This run uses the IHP SG13G2 PDK with a modified .lib file. The gates' delay, capacitance and power values were changed, so the results differ from those of the original IHP SG13G2. The other PDK files (.lef, .gds, wire RC) are unchanged.

===== config.mk =====
export PLATFORM = ihp-sg13g2
export DESIGN_NAME = cp0_unit_flat
export DESIGN_NICKNAME = d
export VERILOG_FILES = /design/src/rtl/cp0_if.sv /design/src/rtl/cp0_unit.sv /design/src/flat_wrapper.sv
export SDC_FILE = /design/constraint.sdc
export NUM_CORES = 1
export LEC_CHECK = 0
export ABC_AREA = 1
export BUFFER_PORTS_ARGS = -buffer_cell sg13g2_buf_4
export CELL_PAD_IN_SITES_DETAIL_PLACEMENT = 1
export CELL_PAD_IN_SITES_GLOBAL_PLACEMENT = 2
export CORE_MARGIN = 20
export CORE_UTILIZATION = 29
export CTS_CLUSTER_DIAMETER = 100
export DETAILED_ROUTE_END_ITERATION = 12
export LIB_FILES = /design/modified/sg13g2_stdcell_typ_1p20V_25C.lib
export PLACE_DENSITY = 0.78
export SYNTH_ARGS = -nofsm -noshare
export SYNTH_HDL_FRONTEND = slang
export SYNTH_SLANG_ARGS = --single-unit
export TNS_END_PERCENT = 10

===== constraint.sdc =====
create_clock -name clk -period 4.4 [get_ports clk]
set_clock_uncertainty 0.15 [all_clocks]
set_input_delay 1.1 -clock clk [delete_from_list [all_inputs] [get_ports clk]]
set_output_delay 1.1 -clock clk [all_outputs]
set_load 0.02 [all_outputs]

===== src/rtl/cp0_if.sv =====
// Coprocessor-0 bus: controller strobes and EPC/IntReq return, plus the
// mtc0/mfc0 datapath ports.
interface cp0_if;
  logic        exl_set;
  logic        exl_clr;
  logic [31:0] epc_in;
  logic        we;
  logic [4:0]  waddr;
  logic [31:0] wdata;
  logic [4:0]  raddr;
  logic [31:0] rdata;
  logic        int_req;
  logic [31:0] epc_out;
  logic        exl;

  modport master (
    output exl_set, exl_clr, epc_in, we, waddr, wdata, raddr,
    input  rdata, int_req, epc_out, exl
  );

  modport slave (
    input  exl_set, exl_clr, epc_in, we, waddr, wdata, raddr,
    output rdata, int_req, epc_out, exl
  );
endinterface


===== src/rtl/cp0_unit.sv =====
// Coprocessor-0 for the pipelined MIPS core: SR, Cause, EPC and PRId, with a
// synchroniser on the external interrupt lines feeding Cause.IP.
module cp0_unit #(
  parameter logic [31:0] PRID        = 32'h4D435055,
  parameter int unsigned HW_INT_W    = 6,
  parameter int unsigned SYNC_STAGES = 2
) (
  input  logic                clk,
  input  logic                reset,
  input  logic [HW_INT_W-1:0] hw_int,
  cp0_if.slave                bus
);

  localparam logic [4:0] REG_SR    = 5'd12;
  localparam logic [4:0] REG_CAUSE = 5'd13;
  localparam logic [4:0] REG_EPC   = 5'd14;
  localparam logic [4:0] REG_PRID  = 5'd15;

  logic [HW_INT_W-1:0] sync_q [SYNC_STAGES];

  logic [5:0]  im_q,  im_d;
  logic        ie_q,  ie_d;
  logic        exl_q, exl_d;
  logic [5:0]  ip_q,  ip_d;
  logic [4:0]  exc_q, exc_d;
  logic [31:0] epc_q, epc_d;

  logic        wr_sr;
  logic        wr_epc;
  logic [31:0] sr_w;
  logic [31:0] cause_w;

  always_ff @(posedge clk or posedge reset) begin
    if (reset) begin
      for (int unsigned i = 0; i < SYNC_STAGES; i++) sync_q[i] <= '0;
    end else begin
      sync_q[0] <= hw_int;
      for (int unsigned i = 1; i < SYNC_STAGES; i++) sync_q[i] <= sync_q[i-1];
    end
  end

  assign wr_sr  = bus.we && (bus.waddr == REG_SR);
  assign wr_epc = bus.we && (bus.waddr == REG_EPC);

  always_comb begin
    im_d  = im_q;
    ie_d  = ie_q;
    exl_d = exl_q;
    exc_d = exc_q;
    epc_d = epc_q;
    ip_d  = '0;
    ip_d[HW_INT_W-1:0] = sync_q[SYNC_STAGES-1];

    // exception entry owns SR and EPC this cycle; otherwise mtc0 applies and
    // eret then forces EXL low on top of any SR write
    if (bus.exl_set) begin
      exl_d = 1'b1;
      exc_d = '0;
      epc_d = bus.epc_in & 32'hFFFF_FFFC;
    end else begin
      if (wr_sr) begin
        im_d  = bus.wdata[15:10];
        exl_d = bus.wdata[1];
        ie_d  = bus.wdata[0];
      end
      if (wr_epc) epc_d = bus.wdata;
      if (bus.exl_clr) exl_d = 1'b0;
    end
  end

  always_ff @(posedge clk or posedge reset) begin
    if (reset) begin
      im_q  <= '0;
      ie_q  <= 1'b0;
      exl_q <= 1'b0;
      ip_q  <= '0;
      exc_q <= '0;
      epc_q <= '0;
    end else begin
      im_q  <= im_d;
      ie_q  <= ie_d;
      exl_q <= exl_d;
      ip_q  <= ip_d;
      exc_q <= exc_d;
      epc_q <= epc_d;
    end
  end

  assign sr_w    = {16'h0, im_q, 8'h0, exl_q, ie_q};
  assign cause_w = {16'h0, ip_q, 3'b000, exc_q, 2'b00};

  always_comb begin
    bus.rdata = '0;
    unique case (bus.raddr)
      REG_SR:    bus.rdata = sr_w;
      REG_CAUSE: bus.rdata = cause_w;
      REG_EPC:   bus.rdata = epc_q;
      REG_PRID:  bus.rdata = PRID;
      default:   bus.rdata = '0;
    endcase
  end

  assign bus.int_req = (|(ip_q & im_q)) & ie_q & ~exl_q;
  assign bus.epc_out = epc_q;
  assign bus.exl     = exl_q;

endmodule


===== src/flat_wrapper.sv =====
// flat-port wrapper written by rule: the top's interface ports become plain ports
module cp0_unit_flat 
#(
  parameter logic [31:0] PRID        = 32'h4D435055,
  parameter int unsigned HW_INT_W    = 6,
  parameter int unsigned SYNC_STAGES = 2
)
  (clk, reset, hw_int, bus_exl_set, bus_exl_clr, bus_epc_in, bus_we, bus_waddr, bus_wdata, bus_raddr, bus_rdata, bus_int_req, bus_epc_out, bus_exl);
  cp0_if bus_i ();
  input  logic clk;
  input  logic reset;
  input  logic [HW_INT_W-1:0] hw_int;
  input wire logic [$bits(bus_i.exl_set)-1:0] bus_exl_set;
  input wire logic [$bits(bus_i.exl_clr)-1:0] bus_exl_clr;
  input wire logic [$bits(bus_i.epc_in)-1:0] bus_epc_in;
  input wire logic [$bits(bus_i.we)-1:0] bus_we;
  input wire logic [$bits(bus_i.waddr)-1:0] bus_waddr;
  input wire logic [$bits(bus_i.wdata)-1:0] bus_wdata;
  input wire logic [$bits(bus_i.raddr)-1:0] bus_raddr;
  output wire logic [$bits(bus_i.rdata)-1:0] bus_rdata;
  output wire logic [$bits(bus_i.int_req)-1:0] bus_int_req;
  output wire logic [$bits(bus_i.epc_out)-1:0] bus_epc_out;
  output wire logic [$bits(bus_i.exl)-1:0] bus_exl;
  assign bus_i.exl_set = bus_exl_set;
  assign bus_i.exl_clr = bus_exl_clr;
  assign bus_i.epc_in = bus_epc_in;
  assign bus_i.we = bus_we;
  assign bus_i.waddr = bus_waddr;
  assign bus_i.wdata = bus_wdata;
  assign bus_i.raddr = bus_raddr;
  assign bus_rdata = bus_i.rdata;
  assign bus_int_req = bus_i.int_req;
  assign bus_epc_out = bus_i.epc_out;
  assign bus_exl = bus_i.exl;
  cp0_unit #(.PRID(PRID), .HW_INT_W(HW_INT_W), .SYNC_STAGES(SYNC_STAGES)) u_core (.clk(clk), .reset(reset), .hw_int(hw_int), .bus(bus_i));
endmodule

===== ihp-sg13g2_excerpts/config.mk =====
# Some lines of ihp-sg13g2/config.mk
# A value set with ?= is a default, which the design's own settings replace.
export DONT_USE_CELLS += \
sg13g2_lgcp_1 \
sg13g2_sighold \
sg13g2_slgcp_1 \
sg13g2_dfrbp_2
export MIN_ROUTING_LAYER    ?= Metal2
export MAX_ROUTING_LAYER    ?= Metal5

===== ihp-sg13g2_excerpts/tech.lef =====
# Some lines of ihp-sg13g2/lef/sg13g2_tech.lef
LAYER Metal1
  TYPE ROUTING ;
  DIRECTION HORIZONTAL ;
  PITCH 0.42 ;
  WIDTH 0.16 ;
END Metal1
LAYER Metal2
  TYPE ROUTING ;
  DIRECTION VERTICAL ;
  PITCH 0.48 ;
  WIDTH 0.20 ;
END Metal2
LAYER Metal3
  TYPE ROUTING ;
  DIRECTION HORIZONTAL ;
  PITCH 0.42 ;
  WIDTH 0.20 ;
END Metal3
LAYER Metal4
  TYPE ROUTING ;
  DIRECTION VERTICAL ;
  PITCH 0.48 ;
  WIDTH 0.20 ;
END Metal4
LAYER Metal5
  TYPE ROUTING ;
  DIRECTION HORIZONTAL ;
  PITCH 0.42 ;
  WIDTH 0.20 ;
END Metal5
# Some lines of ihp-sg13g2/lef/sg13g2_stdcell.lef
SITE CoreSite
  CLASS CORE ;
  SIZE 0.48 BY 3.78 ;
END CoreSite

===== ihp-sg13g2_excerpts/setRC.tcl =====
# Some lines of ihp-sg13g2/setRC.tcl
# Resistance in kohm and capacitance in pF, per um of wire. Final timing uses extracted values instead.
set_layer_rc -layer Metal2 -resistance 2.53519E-03 -capacitance 1.69121E-04
set_layer_rc -layer Metal3 -resistance 1.54329E-03 -capacitance 1.82832E-04
set_layer_rc -layer Metal4 -resistance 6.31424E-04 -capacitance 1.66454E-04
set_layer_rc -layer Metal5 -resistance 6.84051E-04 -capacitance 8.57431E-05
set_wire_rc -signal -resistance 2.07259E-03 -capacitance 1.73072E-04
set_wire_rc -clock -resistance 2.48603E-03 -capacitance 1.44812E-04

===== ihp-sg13g2_excerpts/modified/cells.lib =====
/* Modified .lib (not the original IHP SG13G2 values) */
/* Excerpt of the modified library that the flow read. Cells: for some kinds of gate, the type with
   the most total area after synthesis (run 1). It also covers part of the worst setup path after
   layout (run 1). Some of that path's arcs have their delay table, with only the index points near
   the path's slews and loads. Further tables are examples, with their first few index points only.
   Everything else is left out. */
/* /design/modified/sg13g2_stdcell_typ_1p20V_25C.lib (modified) */
library (sg13g2_stdcell_typ_1p20V_25C) {
  delay_model : table_lookup;
  capacitive_load_unit (1,pf);
  leakage_power_unit : "1pW";
  time_unit : "1ns";
  voltage_unit : "1V";
  input_threshold_pct_fall : 50;
  input_threshold_pct_rise : 50;
  nom_voltage : 1.2;
  output_threshold_pct_fall : 50;
  output_threshold_pct_rise : 50;
  slew_lower_threshold_pct_fall : 20;
  slew_lower_threshold_pct_rise : 20;
  slew_upper_threshold_pct_fall : 80;
  slew_upper_threshold_pct_rise : 80;
  power_lut_template (POWER_7x7ds1) {
    variable_1 : input_transition_time;
    variable_2 : total_output_net_capacitance;
  }
  lu_table_template (TIMING_DELAY_7x7ds1) {
    variable_1 : input_net_transition;
    variable_2 : total_output_net_capacitance;
  }
  power_lut_template (passive_POWER_7x1ds1) {
    variable_1 : input_transition_time;
  }
  cell (sg13g2_a21oi_1) {
    area : 9.072;
    cell_leakage_power : 217.506;
    pin (Y) {
      direction : "output";
      function : "!((A1*A2)+B1)";
      timing () {
        related_pin : "A1";
        timing_sense : negative_unate;
        timing_type : combinational;
        cell_fall (TIMING_DELAY_7x7ds1) {
          index_1 ("0.174, 0.3294");
          index_2 ("0.001, 0.0234, 0.039");
          values ( \
            "0.167652, 0.411545, 0.543168", \
            "0.216401, 0.524481, 0.677791" \
          );
        }
      }
    }
    pin (A1) {
      direction : "input";
      capacitance : 0.00268239;
    }
    pin (A2) {
      direction : "input";
      capacitance : 0.00271405;
    }
    pin (B1) {
      direction : "input";
      capacitance : 0.00256168;
    }
  }
  cell (sg13g2_and2_1) {
    area : 9.072;
    cell_leakage_power : 227.056;
    pin (X) {
      direction : "output";
      function : "(A*B)";
      timing () {
        related_pin : "A";
        timing_sense : positive_unate;
        timing_type : combinational;
        cell_rise (TIMING_DELAY_7x7ds1) {
          index_1 ("0.0186, 0.0966");
          index_2 ("0.001, 0.0234, 0.039");
          values ( \
            "0.0702754, 0.143187, 0.189512", \
            "0.104396, 0.17834, 0.224584" \
          );
        }
      }
      internal_power () {
        related_pin : "B";
        rise_power (POWER_7x7ds1) {
          index_1 ("0.0186, 0.0966, 0.174");
          index_2 ("0.001, 0.0234");
          values ( \
            "0.00588025, 0.00618311", \
            "0.00569473, 0.00596584", \
            "0.00566093, 0.00588693" \
          );
        }
      }
    }
    pin (A) {
      direction : "input";
      capacitance : 0.00256799;
    }
    pin (B) {
      direction : "input";
      capacitance : 0.00256148;
    }
  }
  cell (sg13g2_buf_1) {
    area : 7.2576;
    pin (X) {
      direction : "output";
      function : "A";
      timing () {
        related_pin : "A";
        timing_sense : positive_unate;
        timing_type : combinational;
        cell_rise (TIMING_DELAY_7x7ds1) {
          index_1 ("0.174, 0.3294, 0.6408");
          index_2 ("0.039, 0.0648");
          values ( \
            "0.28722, 0.383614", \
            "0.329889, 0.425848", \
            "0.391437, 0.487274" \
          );
        }
      }
    }
    pin (A) {
      direction : "input";
      capacitance : 0.00165227;
    }
  }
  cell (sg13g2_buf_4) {
    area : 14.5152;
    pin (X) {
      direction : "output";
      function : "A";
      timing () {
        related_pin : "A";
        timing_sense : positive_unate;
        timing_type : combinational;
        cell_rise (TIMING_DELAY_7x7ds1) {
          index_1 ("0.0966, 0.174");
          index_2 ("0.001, 0.0936");
          values ( \
            "0.150833, 0.253734", \
            "0.190372, 0.296588" \
          );
        }
        cell_fall (TIMING_DELAY_7x7ds1) {
          index_1 ("0.0186, 0.0966");
          index_2 ("0.001, 0.0936");
          values ( \
            "0.0836758, 0.169706", \
            "0.133792, 0.221174" \
          );
        }
      }
    }
    pin (A) {
      direction : "input";
      capacitance : 0.00270257;
    }
  }
  cell (sg13g2_buf_8) {
    area : 23.5872;
    cell_leakage_power : 955.912;
    pin (X) {
      direction : "output";
      function : "A";
    }
    pin (A) {
      direction : "input";
      capacitance : 0.00625302;
    }
  }
  cell (sg13g2_dfrbpq_1) {
    area : 48.9888;
    cell_leakage_power : 530.937;
    pin (Q) {
      direction : "output";
      function : "IQ";
      timing () {
        related_pin : "CLK";
        timing_sense : non_unate;
        timing_type : rising_edge;
        cell_rise (TIMING_DELAY_7x7ds1) {
          index_1 ("0.0186, 0.0966, 0.174");
          index_2 ("0.001, 0.0234");
          values ( \
            "0.242284, 0.343412", \
            "0.300519, 0.402538", \
            "0.340306, 0.442138" \
          );
        }
      }
    }
    pin (CLK) {
      direction : "input";
      capacitance : 0.00243732;
      internal_power () {
        rise_power (passive_POWER_7x1ds1) {
          index_1 ("0.0186, 0.0966");
          values ( \
            "0.00894791, 0.00863501" \
          );
        }
      }
    }
    pin (D) {
      direction : "input";
      capacitance : 0.00124927;
    }
    pin (RESET_B) {
      direction : "input";
      capacitance : 0.00447626;
    }
    ff (IQ,IQN) {
      clear : "RESET_B'";
      clocked_on : "CLK";
      next_state : "D";
    }
  }
  cell (sg13g2_inv_1) {
    area : 5.4432;
    cell_leakage_power : 109.626;
    pin (Y) {
      direction : "output";
      function : "!(A)";
      timing () {
        related_pin : "A";
        timing_sense : negative_unate;
        timing_type : combinational;
        cell_rise (TIMING_DELAY_7x7ds1) {
          index_1 ("0.0186, 0.0966, 0.174, 0.3294");
          index_2 ("0.001, 0.0234, 0.039");
          values ( \
            "0.0398955, 0.1647, 0.248586", \
            "0.0772768, 0.247115, 0.334343", \
            "0.095951, 0.312398, 0.4098", \
            "0.119213, 0.413389, 0.536243" \
          );
        }
      }
    }
    pin (A) {
      direction : "input";
      capacitance : 0.00235131;
    }
  }
  cell (sg13g2_nand2_1) {
    area : 7.2576;
    cell_leakage_power : 77.1833;
    pin (Y) {
      direction : "output";
      function : "!(A*B)";
    }
    pin (A) {
      direction : "input";
      capacitance : 0.00271277;
    }
    pin (B) {
      direction : "input";
      capacitance : 0.00279943;
    }
  }
  cell (sg13g2_nand3_1) {
    area : 9.072;
    pin (Y) {
      direction : "output";
      function : "!(A*B*C)";
      timing () {
        related_pin : "A";
        timing_sense : negative_unate;
        timing_type : combinational;
        cell_fall (TIMING_DELAY_7x7ds1) {
          index_1 ("0.0186, 0.0966");
          index_2 ("0.001, 0.0234");
          values ( \
            "0.0878592, 0.360486", \
            "0.138841, 0.434162" \
          );
        }
      }
    }
    pin (A) {
      direction : "input";
      capacitance : 0.00270698;
    }
    pin (B) {
      direction : "input";
      capacitance : 0.00282892;
    }
    pin (C) {
      direction : "input";
      capacitance : 0.00280042;
    }
  }
  cell (sg13g2_nor2_1) {
    area : 7.2576;
    cell_leakage_power : 76.2896;
    pin (Y) {
      direction : "output";
      function : "!(A+B)";
      internal_power () {
        related_pin : "B";
        rise_power (POWER_7x7ds1) {
          index_1 ("0.0186, 0.0966, 0.174");
          index_2 ("0.001, 0.0234, 0.039");
          values ( \
            "0.00173909, 0.00206437, 0.00206633", \
            "0.00167415, 0.00186717, 0.00189482", \
            "0.00179412, 0.00184995, 0.00186477" \
          );
        }
      }
    }
    pin (A) {
      direction : "input";
      capacitance : 0.00212848;
    }
    pin (B) {
      direction : "input";
      capacitance : 0.00204334;
    }
  }
  cell (sg13g2_nor2_2) {
    area : 10.8864;
    pin (Y) {
      direction : "output";
      function : "!(A+B)";
      timing () {
        related_pin : "B";
        timing_sense : negative_unate;
        timing_type : combinational;
        cell_rise (TIMING_DELAY_7x7ds1) {
          index_1 ("0.174, 0.3294");
          index_2 ("0.0234, 0.039");
          values ( \
            "0.202016, 0.265531", \
            "0.256246, 0.333359" \
          );
        }
      }
    }
    pin (A) {
      direction : "input";
      capacitance : 0.00406232;
    }
    pin (B) {
      direction : "input";
      capacitance : 0.00392302;
    }
  }
  cell (sg13g2_o21ai_1) {
    area : 9.072;
    cell_leakage_power : 162.099;
    pin (Y) {
      direction : "output";
      function : "!((A1+A2)*B1)";
      timing () {
        related_pin : "A1";
        timing_sense : negative_unate;
        timing_type : combinational;
        cell_rise (TIMING_DELAY_7x7ds1) {
          index_1 ("0.0186, 0.0966");
          index_2 ("0.001, 0.0234, 0.039");
          values ( \
            "0.0802098, 0.268352, 0.397181", \
            "0.114418, 0.307238, 0.436406" \
          );
        }
      }
    }
    pin (A1) {
      direction : "input";
      capacitance : 0.00343898;
    }
    pin (A2) {
      direction : "input";
      capacitance : 0.00340741;
    }
    pin (B1) {
      direction : "input";
      capacitance : 0.00327382;
    }
  }
}

(results with the modified .lib)
# Yosys cells after proc, flatten, opt, wreduce, memory -nomap -nowiden
# Cells that the tools add are included.
dict set report op_classes {
  bitwise 5
  mux 6
  n_reduce_logical 6
  addsub 0
  magnitude_cmp 0
  div 0
  n_eq_ne 6
  shifts 0
  mul 0
}
# op count
set op_table {}
lappend op_table {{case mux 32 bit (4 select lines)} 1}
lappend op_table {{2-to-1 mux 32 bit} 2}
lappend op_table {{equality test 5 x 4 -> 1 bit (second input constant)} 6}
lappend op_table {{AND 6 bit} 1}
lappend op_table {{OR reduction 6 bit} 1}
lappend op_table {{2-to-1 mux 1 bit} 3}
lappend op_table {{nonzero test 3 bit} 1}
lappend op_table {{AND 1 bit} 2}
lappend op_table {{logical AND 1 bit} 2}
lappend op_table {{inverter 1 bit} 2}
lappend op_table {{AND reduction 2 bit} 1}
lappend op_table {{nonzero test 2 bit} 1}
dict set report word_totals {
  reg_bits 58
  romBits 0
  latchBits 0
  mem_bits_rw 0
  word_cells 30
  n_memories 0
  in_bits 85
}

# Depth between registers and ports, before layout
# Gate-level depths: netlist (run 1).
dict set report depth {
  depth_word 5
  depth_mapped 8
  ltp_nobuf 7
}

# Worst setup path before layout (run 1)
# OpenSTA, ideal clock, no wires.
dict set report synth_path {
  kind {input to output}
  startpoint {input port bus_raddr[2]}
  endpoint {output port bus_rdata[26]}
  arrival_time_ns 2.023
  setup_slack_ns 1.127
  n_path_buf 1
  required_ns 3.150
  path_stages 5
  cell_sequence {nand3_1 nor2_2 buf_8 a21oi_1 inv_1}
}
dict set report synth_between {
  elab_chain_len 2
  word_cells_on_any_way 5
  classes_between {eq/ne: 4; mux: 1}
}
# item line
set synth_rtl {}
lappend synth_rtl {{start: declaration} flat_wrapper.sv:19} ;# input wire logic [$bits(bus_i.raddr)-1:0] bus_raddr;
lappend synth_rtl {{equality test 5 x 4 -> 1 bit} cp0_unit.sv:94} ;# unique case (bus.raddr)
lappend synth_rtl {{case mux 32 bit (4 select lines) (*)} cp0_unit.sv:94}
lappend synth_rtl {{end: declaration} flat_wrapper.sv:20} ;# output wire logic [$bits(bus_i.rdata)-1:0] bus_rdata;
# Every way passes the cells marked *; elsewhere a longest branch is shown, timed or not.

# Final worst setup path (run 1)
dict set report layout_path {
  startpoint {input port bus_raddr[0]}
  endpoint {output port bus_rdata[24]}
}
# Same word-level chain as after synthesis.

# Cells and area after synthesis (run 1), for the excerpt's cell types
# cell count area_um2
set synth_cells_by_type {}
lappend synth_cells_by_type {dfrbpq_1 58 2841.4}
lappend synth_cells_by_type {nor2_1 74 537.1}
lappend synth_cells_by_type {and2_1 41 372.0}
lappend synth_cells_by_type {a21oi_1 38 344.7}
lappend synth_cells_by_type {inv_1 59 321.1}
lappend synth_cells_by_type {nor2_2 23 250.4}
lappend synth_cells_by_type {buf_8 5 117.9}
lappend synth_cells_by_type {o21ai_1 13 117.9}
lappend synth_cells_by_type {nand2_1 9 65.3}
lappend synth_cells_by_type {buf_1 7 50.8}
lappend synth_cells_by_type {nand3_1 2 18.1}
lappend synth_cells_by_type {buf_4 1 14.5}
lappend synth_cells_by_type {{other types (12)} 73 714.8}
lappend synth_cells_by_type {{all cells} 403 5766.1}

# Slew, load and delay along the final worst setup path (run 1)
# Loads are pin plus wire capacitance. Wire resistance can move a delay away from a plain table lookup.
dict set report layout_path_start {
  kind {input to output}
  port_arrival_ns 1.1000
}
# cell pins edge_in_out wire_delay_in_ns in_slew_ns load_cap_pF arc_delay_ns out_arrival_ns
set layout_arcs {}
lappend layout_arcs {buf_4 {A to X} {fall to fall} 0.0000 0.0001 0.0064 0.0768 1.1768}
lappend layout_arcs {inv_1 {A to Y} {fall to rise} 0.0001 0.0262 0.0040 0.0609 1.2377}
lappend layout_arcs {nand3_1 {A to Y} {rise to fall} 0.0000 0.0488 0.0090 0.2078 1.4456}
lappend layout_arcs {nor2_2 {B to Y} {fall to rise} 0.0001 0.1953 0.0348 0.2566 1.7022}
lappend layout_arcs {buf_1 {A to X} {rise to rise} 0.0003 0.2235 0.0453 0.3237 2.0262}
lappend layout_arcs {a21oi_1 {A1 to Y} {rise to fall} 0.0010 0.2544 0.0057 0.2516 2.2788}
lappend layout_arcs {inv_1 {A to Y} {fall to rise} 0.0000 0.1739 0.0063 0.1472 2.4261}
lappend layout_arcs {buf_4 {A to X} {rise to rise} 0.0001 0.1147 0.0234 0.1850 2.6112}
dict set report layout_capture {
  arrival_time_ns 2.6115
  required_ns 3.1500
  setup_slack_ns 0.5385
}

(results with the modified .lib)
==> flow_summary.json, run 1 <==
{
  "outcome": "finished, violations left",
  "violations": "max-fanout violations",
  "postCtsSetupBuffers": 0,
  "setup_tns_ps": 0,
  "ir_drop_uv": 2400,
  "fin_crit_ps": 3860,
  "layout.cells.non_filler": 593,
  "leakagePower_uw": 0.922,
  "worst_slack_ps": 539,
  "wl_um": 16600,
  "cp.arrival_ps": 2610,
  "setup.worst_path.start_class": "input pin",
  "place.detailed.hpwl_um": 14100,
  "grt_max_degree": 17,
  "drv_fanout": 1,
  "clock-root-buffer": "buf_8",
  "area_growth_pct": 52.4,
  "io_pins": 151,
  "worstMarginPinSlew_ps": 410,
  "fp.dieArea_mm2": 0.0328,
  "start_util": 0.301,
  "core_area_mm2": 0.0191,
  "ctsResizeCount": 0,
  "slew_viol_final": 0,
  "avgRoutedWirePerCell_um": 27.9,
  "cts_buffers": 17,
  "die_w_um": 181,
  "syn-cell-area_mm2": 0.00577,
  "synth.area.top_cells": "dfrbpq_1 49%, nor2_1 9.3%, and2_1 6.5%, a21oi_1 6.0%, inv_1 5.6%",
  "total_power_uw": 1580,
  "antenna_found_initial": 0,
  "synth.top_cell.area_share": 0.493,
  "post-place-ws_ps": 503,
  "max-slew-margin-rel": 0.836,
  "crit_type": "in -> out",
  "grt_pass1_vias": 3454,
  "gr-usage-all-layers": 0.0701,
  "num_vias": 3084,
  "synth_nets": 488,
  "grt_pass1_wl_um": 25300,
  "antenna_left": 0,
  "clk_latency_ps": 350,
  "die_h_um": 181,
  "maxCapViolCount": 0,
  "ys_seq_area_frac": 0.493,
  "synth.most_common_cell": "nor2_1",
  "synth_seq_cells": 58,
  "finalSetupViolations": 0,
  "hp-class": "reg -> reg",
  "cp_max_fo": 8,
  "drive_gt1_frac": 0.346,
  "final_hold_viol_count": 0,
  "drcViolationCount": 0,
  "rsz0062_at_grt": "false",
  "yosysWarnings": 1,
  "io_buffers": 148,
  "taps": 0,
  "netlist_instances": 403,
  "cts_sinks": 58,
  "post-place-cells": 570,
  "num-nets-final": 674,
  "power.density_mw_per_mm2": 180,
  "cts_buffer_depth": 2,
  "firstDrtPassIters": 4,
  "row_count": 36,
  "grt.overflow.total": 0,
  "drt_iter0_markers": 94,
  "fmax_mhz": 259,
  "viasPerCell": 5.20,
  "htreeDepth": 4,
  "cp-end-kind": "output pin",
  "synth_top_area_cell": "dfrbpq_1",
  "antenna_cells": 0,
  "ys.flop_type": "dfrbpq_1",
  "regArea_mm2": 0.00284,
  "multi_input_area_mm2": 0.00234,
  "synth_common_cells": "74 x nor2_1, 59 x inv_1, 58 x dfrbpq_1",
  "fillers": 1345,
  "avgSynthCellArea_um2": 14.3,
  "gp_congestion": 0.579,
  "fin_crit_sh": 0.878,
  "path_clk_slew_ps": 30,
  "hold_buffers": 0,
  "required_ps": 3150,
  "cts_tree": "done",
  "ys_types": 24
}
[area by class of cell]
| type | count | area share |
|---|---|---|
| inverter | 62 | 0.0394 |
| timing repair buffer | 186 | 0.276 |
| sequential | 58 | 0.323 |
| clock buffer | 23 | 0.0952 |
| multi-input combinational | 264 | 0.266 |
[where the power goes]
group	switching, uW	internal, uW
registers	18.9	612
logic	90.9	101
clock network	176	580
total	285	1290
[worst max-delay path, cell delays in order]
cell and delay (ps):
buf_4 80, inv_1 60, nand3_1 210, nor2_2 260, buf_1 320, a21oi_1 250
inv_1 150, buf_4 190
[per-layer routing]
metal	part of all wire	global-route usage	wire length [um]	up-vias
Metal3	0.44	0.109	7360	14
Metal2	0.55	0.179	9130	1410
Metal4	0.0048	0	79	0
Metal5	0	0	0	-
Metal1	-	-	-	1660
[path summary, 6_finish.rpt]
check	to	cells after the start	slack (ps)	startpoint
worst max-delay path	bus_rdata[24]	8	540	bus_raddr[0]
worst min-delay path	u_core.ip_d[4]$_DFF_PP0_	0	150	u_core.sync_q[10]$_DFF_PP0_
worst min register to register	u_core.ip_d[4]$_DFF_PP0_	0	150	u_core.sync_q[10]$_DFF_PP0_
max in group asynchronous	u_core.ie_q$_DFFE_PP0P_	4	2120	reset
worst max register to register	u_core.bus.exl$_DFFE_PP0P_	4	3290	u_core.bus.exl$_DFFE_PP0P_
min in group asynchronous	u_core.ip_q[0]$_DFF_PP0_	2	1300	reset
[placed cells by master, fill, tap and decap left out, types with 2 or more instances in the layout]
cell	n
buf_4	154
nor2_1	74
inv_1	59
dfrbpq_1	58
and2_1	41
a21oi_1	38
buf_1	38
nor2b_1	27
nor2_2	23
nor3_1	22
buf_16	16
o21ai_1	13
nand2_1	9
nor2b_2	5
nor4_1	5
inv_2	2
nand3_1	2
[registers in the layout, summed over array words and instances (netlist names)]
register / count
u_core.ie_q: 1
u_core.ip_d: 6
u_core.sync_q: 6
u_core.bus.exl: 1
u_core.ip_q: 6
u_core.bus.epc_out: 32
u_core.im_q: 6
[per-stage QoR]
stage          hold WS [ps]  instance area (um2)  utilization
2_1_floorplan           138                 5770            -
3_3_place_gp            140                 7950        0.416
3_5_place_dp            140                 7950        0.416
4_1_cts                 151                 8790        0.459
5_1_grt                 160                 8790        0.459
6_report                154                 8790        0.459
[cells by family (layout without fill, tap and decap cells)]
group                  count (synthesis)  in the layout  share of synthesized area
flip-flops                            58             58                      0.493
AO/OA/AOI/OAI                         52             52                     0.0821
AND/OR/NAND/NOR                      212            212                      0.324
buffers and inverters                 81            271                      0.101
Power figures use the tool's default switching activity.
==> run 2, diff against run 1 <==
--- a/config.mk
+++ b/config.mk
@@ -9,12 +9,14 @@
 export BUFFER_PORTS_ARGS = -buffer_cell sg13g2_buf_4
 export CELL_PAD_IN_SITES_DETAIL_PLACEMENT = 1
 export CELL_PAD_IN_SITES_GLOBAL_PLACEMENT = 2
+export CORE_ASPECT_RATIO = 1.25
 export CORE_MARGIN = 20
 export CORE_UTILIZATION = 29
 export CTS_CLUSTER_DIAMETER = 100
 export DETAILED_ROUTE_END_ITERATION = 12
 export LIB_FILES = /design/modified/sg13g2_stdcell_typ_1p20V_25C.lib
 export PLACE_DENSITY = 0.78
+export REMOVE_ABC_BUFFERS = 1
 export SYNTH_ARGS = -nofsm -noshare
 export SYNTH_HDL_FRONTEND = slang
 export SYNTH_SLANG_ARGS = --single-unit
(results with the modified .lib)
==> flow_summary.json, run 2 (synthesized netlist as in run 1, its figures left out) <==
{
  "drt_iter0_markers": 74,
  "postCtsSetupBuffers": 0,
  "cp_slowest_cell": "nor2_2",
  "cp.arrival_ps": 2610,
  "grt_max_degree": 17,
  "fin_crit_ps": 3860,
  "crit_chain": "buf_4 -> inv_1 -> nand3_1 -> nor2_2 -> buf_1 -> buf_1 -> and2_1 -> buf_4",
  "antenna_cells": 0,
  "multi_input_area_mm2": 0.00234,
  "r2r_slack_ps": 3340,
  "crit_cells": 8,
  "avgRoutedWirePerCell_um": 27.3,
  "final_cell_mix": "154 x buf_4, 74 x nor2_1, 59 x inv_1",
  "max-slew-margin-rel": 0.820,
  "outcome": "finished, violations left",
  "required_ps": 3150,
  "place.detailed.hpwl_um": 13700,
  "min_path_cells": 0,
  "hp-class": "reg -> reg",
  "gr-usage-all-layers": 0.0690,
  "grt_use_metal4": 0,
  "grt_pass1_vias": 3385,
  "slowest_delay_ps": 340,
  "antenna_found_initial": 0,
  "power.density_mw_per_mm2": 179,
  "cts_buffers": 17,
  "firstDrtPassIters": 4,
  "setup_tns_ps": 0,
  "drcViolationCount": 0,
  "fin_crit_sh": 0.877,
  "cpLargestDelayFamily": "buffers and inverters",
  "die_w_um": 166,
  "rr_worst_depth": 4,
  "layout.cells.non_filler": 593,
  "drv_fanout": 1,
  "grt.overflow.total": 0,
  "core_area_mm2": 0.0190,
  "clock-root-buffer": "buf_8",
  "maxCapViolCount": 0,
  "io_pins": 151,
  "critPathBufInv": 5,
  "taps": 0,
  "fillers": 1337,
  "violations": "max-fanout violations",
  "hold_buffers": 0,
  "worst_slack_ps": 540,
  "ir_drop_uv": 5250,
  "num-nets-final": 674,
  "cts_buffer_depth": 2,
  "post-place-cells": 570,
  "rsz0062_at_grt": "false",
  "grt.metal2_usage": 0.186,
  "timing.rr.start": "u_core.bus.epc_out[10]$_DFFE_PP0P_",
  "cts_tree": "done",
  "final_common_cell": "buf_4",
  "finalSetupViolations": 0,
  "fp.dieArea_mm2": 0.0328,
  "top_usage_layer": "Metal2",
  "num_vias": 2988,
  "cp_max_fo": 8,
  "antenna_left": 0,
  "post-place-ws_ps": 485,
  "area_growth_pct": 52.4,
  "slew_viol_final": 0,
  "path_clk_slew_ps": 30,
  "min_from": "u_core.ip_d[2]$_DFF_PP0_",
  "start_util": 0.303,
  "grt_pass1_wl_um": 24700,
  "gp_congestion": 0.557,
  "min_to": "u_core.ip_q[2]$_DFF_PP0_",
  "crit_type": "in -> out",
  "rr_endpoint": "u_core.bus.epc_out[10]$_DFFE_PP0P_",
  "cp-end-kind": "output pin",
  "leakagePower_uw": 0.911,
  "worstMarginPinSlew_ps": 452,
  "final_hold_viol_count": 0,
  "clk_latency_ps": 350,
  "io_buffers": 148,
  "largest_register_ffs": 32,
  "ctsResizeCount": 0,
  "viasPerCell": 5.04,
  "drive_gt1_frac": 0.346,
  "cts_sinks": 58,
  "row_count": 40,
  "fmax_mhz": 259,
  "wl_um": 16200,
  "grt_util_metal3": 0.101,
  "hold-worst-slack_ps": 153,
  "die_h_um": 198,
  "regArea_mm2": 0.00284,
  "setup.worst_path.start_class": "input pin",
  "htreeDepth": 4
}
[run 2: cell counts in the layout (fill, tap and decap cells not counted)]
No cell type changed its count.
[run 2: per-stage QoR]
| stage | power (uW) | utilization | area, um2 |
|---|---|---|---|
| 6_report | 1570 | 0.462 | 8790 |
| 3_3_place_gp | 826 | 0.418 | 7950 |
| 5_1_grt | 1640 | 0.462 | 8790 |
| 2_1_floorplan | 713 | - | 5530 |
| 3_5_place_dp | 832 | 0.418 | 7950 |
| 4_1_cts | 1590 | 0.462 | 8790 |
[run 2: final cells by class]
| cell class | instances | share of cell area |
|---|---|---|
| Multi-Input combinational cell | 264 | 0.266 |
| Clock buffer | 23 | 0.0952 |
| Sequential cell | 58 | 0.323 |
| Timing Repair Buffer | 186 | 0.276 |
| Inverter | 62 | 0.0394 |
[run 2: routing by layer]
| metal | share of wire | routed length, um | up-vias |
|---|---|---|---|
| Metal1 | - | - | 1665 |
| Metal2 | 0.58 | 9450 | 1311 |
| Metal3 | 0.41 | 6660 | 12 |
| Metal4 | 0.0029 | 47 | 0 |
| Metal5 | 0 | 0 | - |
[run 2: worst max-delay path by stage]
stage                     slack, ps          from       endpoint
after global placement          560  bus_raddr[0]  bus_rdata[10]
final                           540  bus_raddr[0]  bus_rdata[28]
after detailed placement        480  bus_raddr[0]  bus_rdata[28]
after CTS                       480  bus_raddr[0]  bus_rdata[28]
after global routing            290  bus_raddr[0]   bus_rdata[5]
after floorplan                 580  bus_raddr[0]  bus_rdata[16]
[run 2: power by group]
group	internal, uW	switching (uW)
logic	102	90.4
registers	612	18.4
clock network	580	168
==> run 3, diff against run 2 <==
--- a/config.mk
+++ b/config.mk
@@ -15,6 +15,7 @@
 export CTS_CLUSTER_DIAMETER = 100
 export DETAILED_ROUTE_END_ITERATION = 12
 export LIB_FILES = /design/modified/sg13g2_stdcell_typ_1p20V_25C.lib
+export MAX_ROUTING_LAYER = Metal4
 export PLACE_DENSITY = 0.78
 export REMOVE_ABC_BUFFERS = 1
 export SYNTH_ARGS = -nofsm -noshare
(results with the modified .lib)
==> flow_summary.json, run 3 (synthesized netlist as in run 1, its figures left out) <==
{
  "worstMarginPinSlew_ps": 463,
  "finalSetupViolations": 0,
  "power.density_mw_per_mm2": 179,
  "path_clk_slew_ps": 30,
  "leakagePower_uw": 0.911,
  "grt_max_degree": 17,
  "gp_congestion": 0.694,
  "netSwitchingFraction": 0.177,
  "clock-root-buffer": "buf_8",
  "r2r_slack_ps": 3340,
  "multi_input_area_mm2": 0.00234,
  "fmax_mhz": 259,
  "largest_register_ffs": 32,
  "crit_end": "bus_rdata[5]",
  "crit_chain": "buf_4 -> inv_1 -> nand3_1 -> nor2_2 -> buf_1 -> buf_1 -> and2_1 -> buf_4",
  "p_clk_frac": 0.477,
  "layout.cells.non_filler": 593,
  "cp.arrival_ps": 2610,
  "final_common_cell": "buf_4",
  "taps": 0,
  "maxCapViolCount": 0,
  "violations": "max-fanout violations",
  "fillers": 1337,
  "die_w_um": 166,
  "drive_gt1_frac": 0.346,
  "cp_max_fo": 8,
  "fin_crit_ps": 3860,
  "antenna_found_initial": 0,
  "switchingPower_uw": 278,
  "start_util": 0.303,
  "antenna_left": 0,
  "setup_tns_ps": 0,
  "die_h_um": 198,
  "slew_viol_final": 0,
  "crit_path_start": "bus_raddr[0]",
  "grt_pass1_wl_um": 24700,
  "outcome": "finished, violations left",
  "core_area_mm2": 0.0190,
  "drv_fanout": 1,
  "row_count": 40,
  "htreeDepth": 4,
  "antenna_cells": 0,
  "avgRoutedWirePerCell_um": 27.3,
  "metal4_wirelength_um": 52,
  "crit_type": "in -> out",
  "num-nets-final": 674,
  "cp-end-kind": "output pin",
  "grt.overflow.total": 0,
  "cpLargestDelayFamily": "simple AND/OR/NAND/NOR gates",
  "fp.dieArea_mm2": 0.0328,
  "setup.worst_path.start_class": "input pin",
  "regArea_mm2": 0.00284,
  "wl_um": 16200,
  "viasPerCell": 5.08,
  "hold_buffers": 0,
  "cts_buffer_depth": 2,
  "p_seq_frac": 0.401,
  "slowest_delay_ps": 340,
  "wl_metal3_um": 6710,
  "hp-class": "reg -> reg",
  "rsz0062_at_grt": "false",
  "fin_crit_sh": 0.878,
  "grt_pass1_vias": 3392,
  "area_growth_pct": 52.4,
  "drcViolationCount": 0,
  "cp_slowest_cell": "nor2_2",
  "worst_slack_ps": 536,
  "rr_endpoint": "u_core.bus.exl$_DFFE_PP0P_",
  "metal2_length_um": 9440,
  "hold-worst-slack_ps": 154,
  "max-slew-margin-rel": 0.815,
  "rr_worst_depth": 4,
  "cts_buffers": 17,
  "cts_tree": "done",
  "io_pins": 151,
  "crit_cells": 8,
  "gr-usage-all-layers": 0.0961,
  "final_cell_mix": "154 x buf_4, 74 x nor2_1, 59 x inv_1",
  "critPathBufInv": 5,
  "postCtsSetupBuffers": 0,
  "combPwrFrac": 0.123,
  "num_vias": 3014,
  "cts_sinks": 58,
  "drt_iter0_markers": 82,
  "io_buffers": 148,
  "ctsResizeCount": 0,
  "post-place-cells": 570,
  "clk_latency_ps": 350,
  "final_hold_viol_count": 0,
  "timing.rr.start": "u_core.bus.exl$_DFFE_PP0P_",
  "required_ps": 3150,
  "post-place-ws_ps": 485,
  "firstDrtPassIters": 4,
  "p_int_uw": 1290,
  "place.detailed.hpwl_um": 13700,
  "ir_drop_uv": 5240
}
-- run 3: cell counts in the layout (fill, tap and decap cells not counted) --
No cell type changed its count.
-- run 3: how the worst min path moves through the flow --
stage                                            from  cells past startpoint  slack (ps)                       end
final                        u_core.ip_d[4]$_DFF_PP0_                      0         150  u_core.ip_q[4]$_DFF_PP0_
after global routing       u_core.sync_q[6]$_DFF_PP0_                      0         160  u_core.ip_d[0]$_DFF_PP0_
after CTS                    u_core.ip_d[4]$_DFF_PP0_                      0         150  u_core.ip_q[4]$_DFF_PP0_
after detailed placement  u_core.sync_q[11]$_DFF_PP0_                      0         140  u_core.ip_d[5]$_DFF_PP0_
after global placement       u_core.ip_d[2]$_DFF_PP0_                      0         140  u_core.ip_q[2]$_DFF_PP0_
after floorplan            u_core.sync_q[6]$_DFF_PP0_                      0         140  u_core.ip_d[0]$_DFF_PP0_
-- run 3: final cells by class --
type,instances,area share
repair buffers,186,0.276
inverters,62,0.0394
flip-flops and latches,58,0.323
clock buffers,23,0.0952
multi-input cells,264,0.266
-- run 3: metrics by stage --
| step | instance area [um2] | power (uW) | util |
|---|---|---|---|
| finish | 8790 | 1570 | 0.462 |
| global route | 8790 | 1640 | 0.462 |
| CTS | 8790 | 1590 | 0.462 |
| detailed placement | 7950 | 832 | 0.418 |
| global placement | 7950 | 826 | 0.418 |
| floorplan | 5530 | 713 | - |
-- run 3: power by group through the flow --
stage / Sequential, uW / Clock (uW) / Combinational [uW]
after detailed placement: 636 / 0 / 196
after global routing: 634 / 788 / 215
after CTS: 631 / 762 / 197
after floorplan: 649 / 0 / 63.8
after global placement: 635 / 0 / 192
final: 630 / 750 / 193
-- run 3: worst reg2reg max path: cells and delay by family, from the launching register on --
kind	cells	stage delay (ps)
DFF	1	330
AOI/OAI and AO/OA	1	50
buffers and inverters	1	90
and+or+nand+nor	2	250
-- run 3: metal layers --
metal,vias up,track usage,part of all wire
Metal1,1665,-,-
Metal2,1337,0.185,0.58
Metal3,12,0.102,0.41
Metal4,0,0,0.0032
Metal5,-,-,0
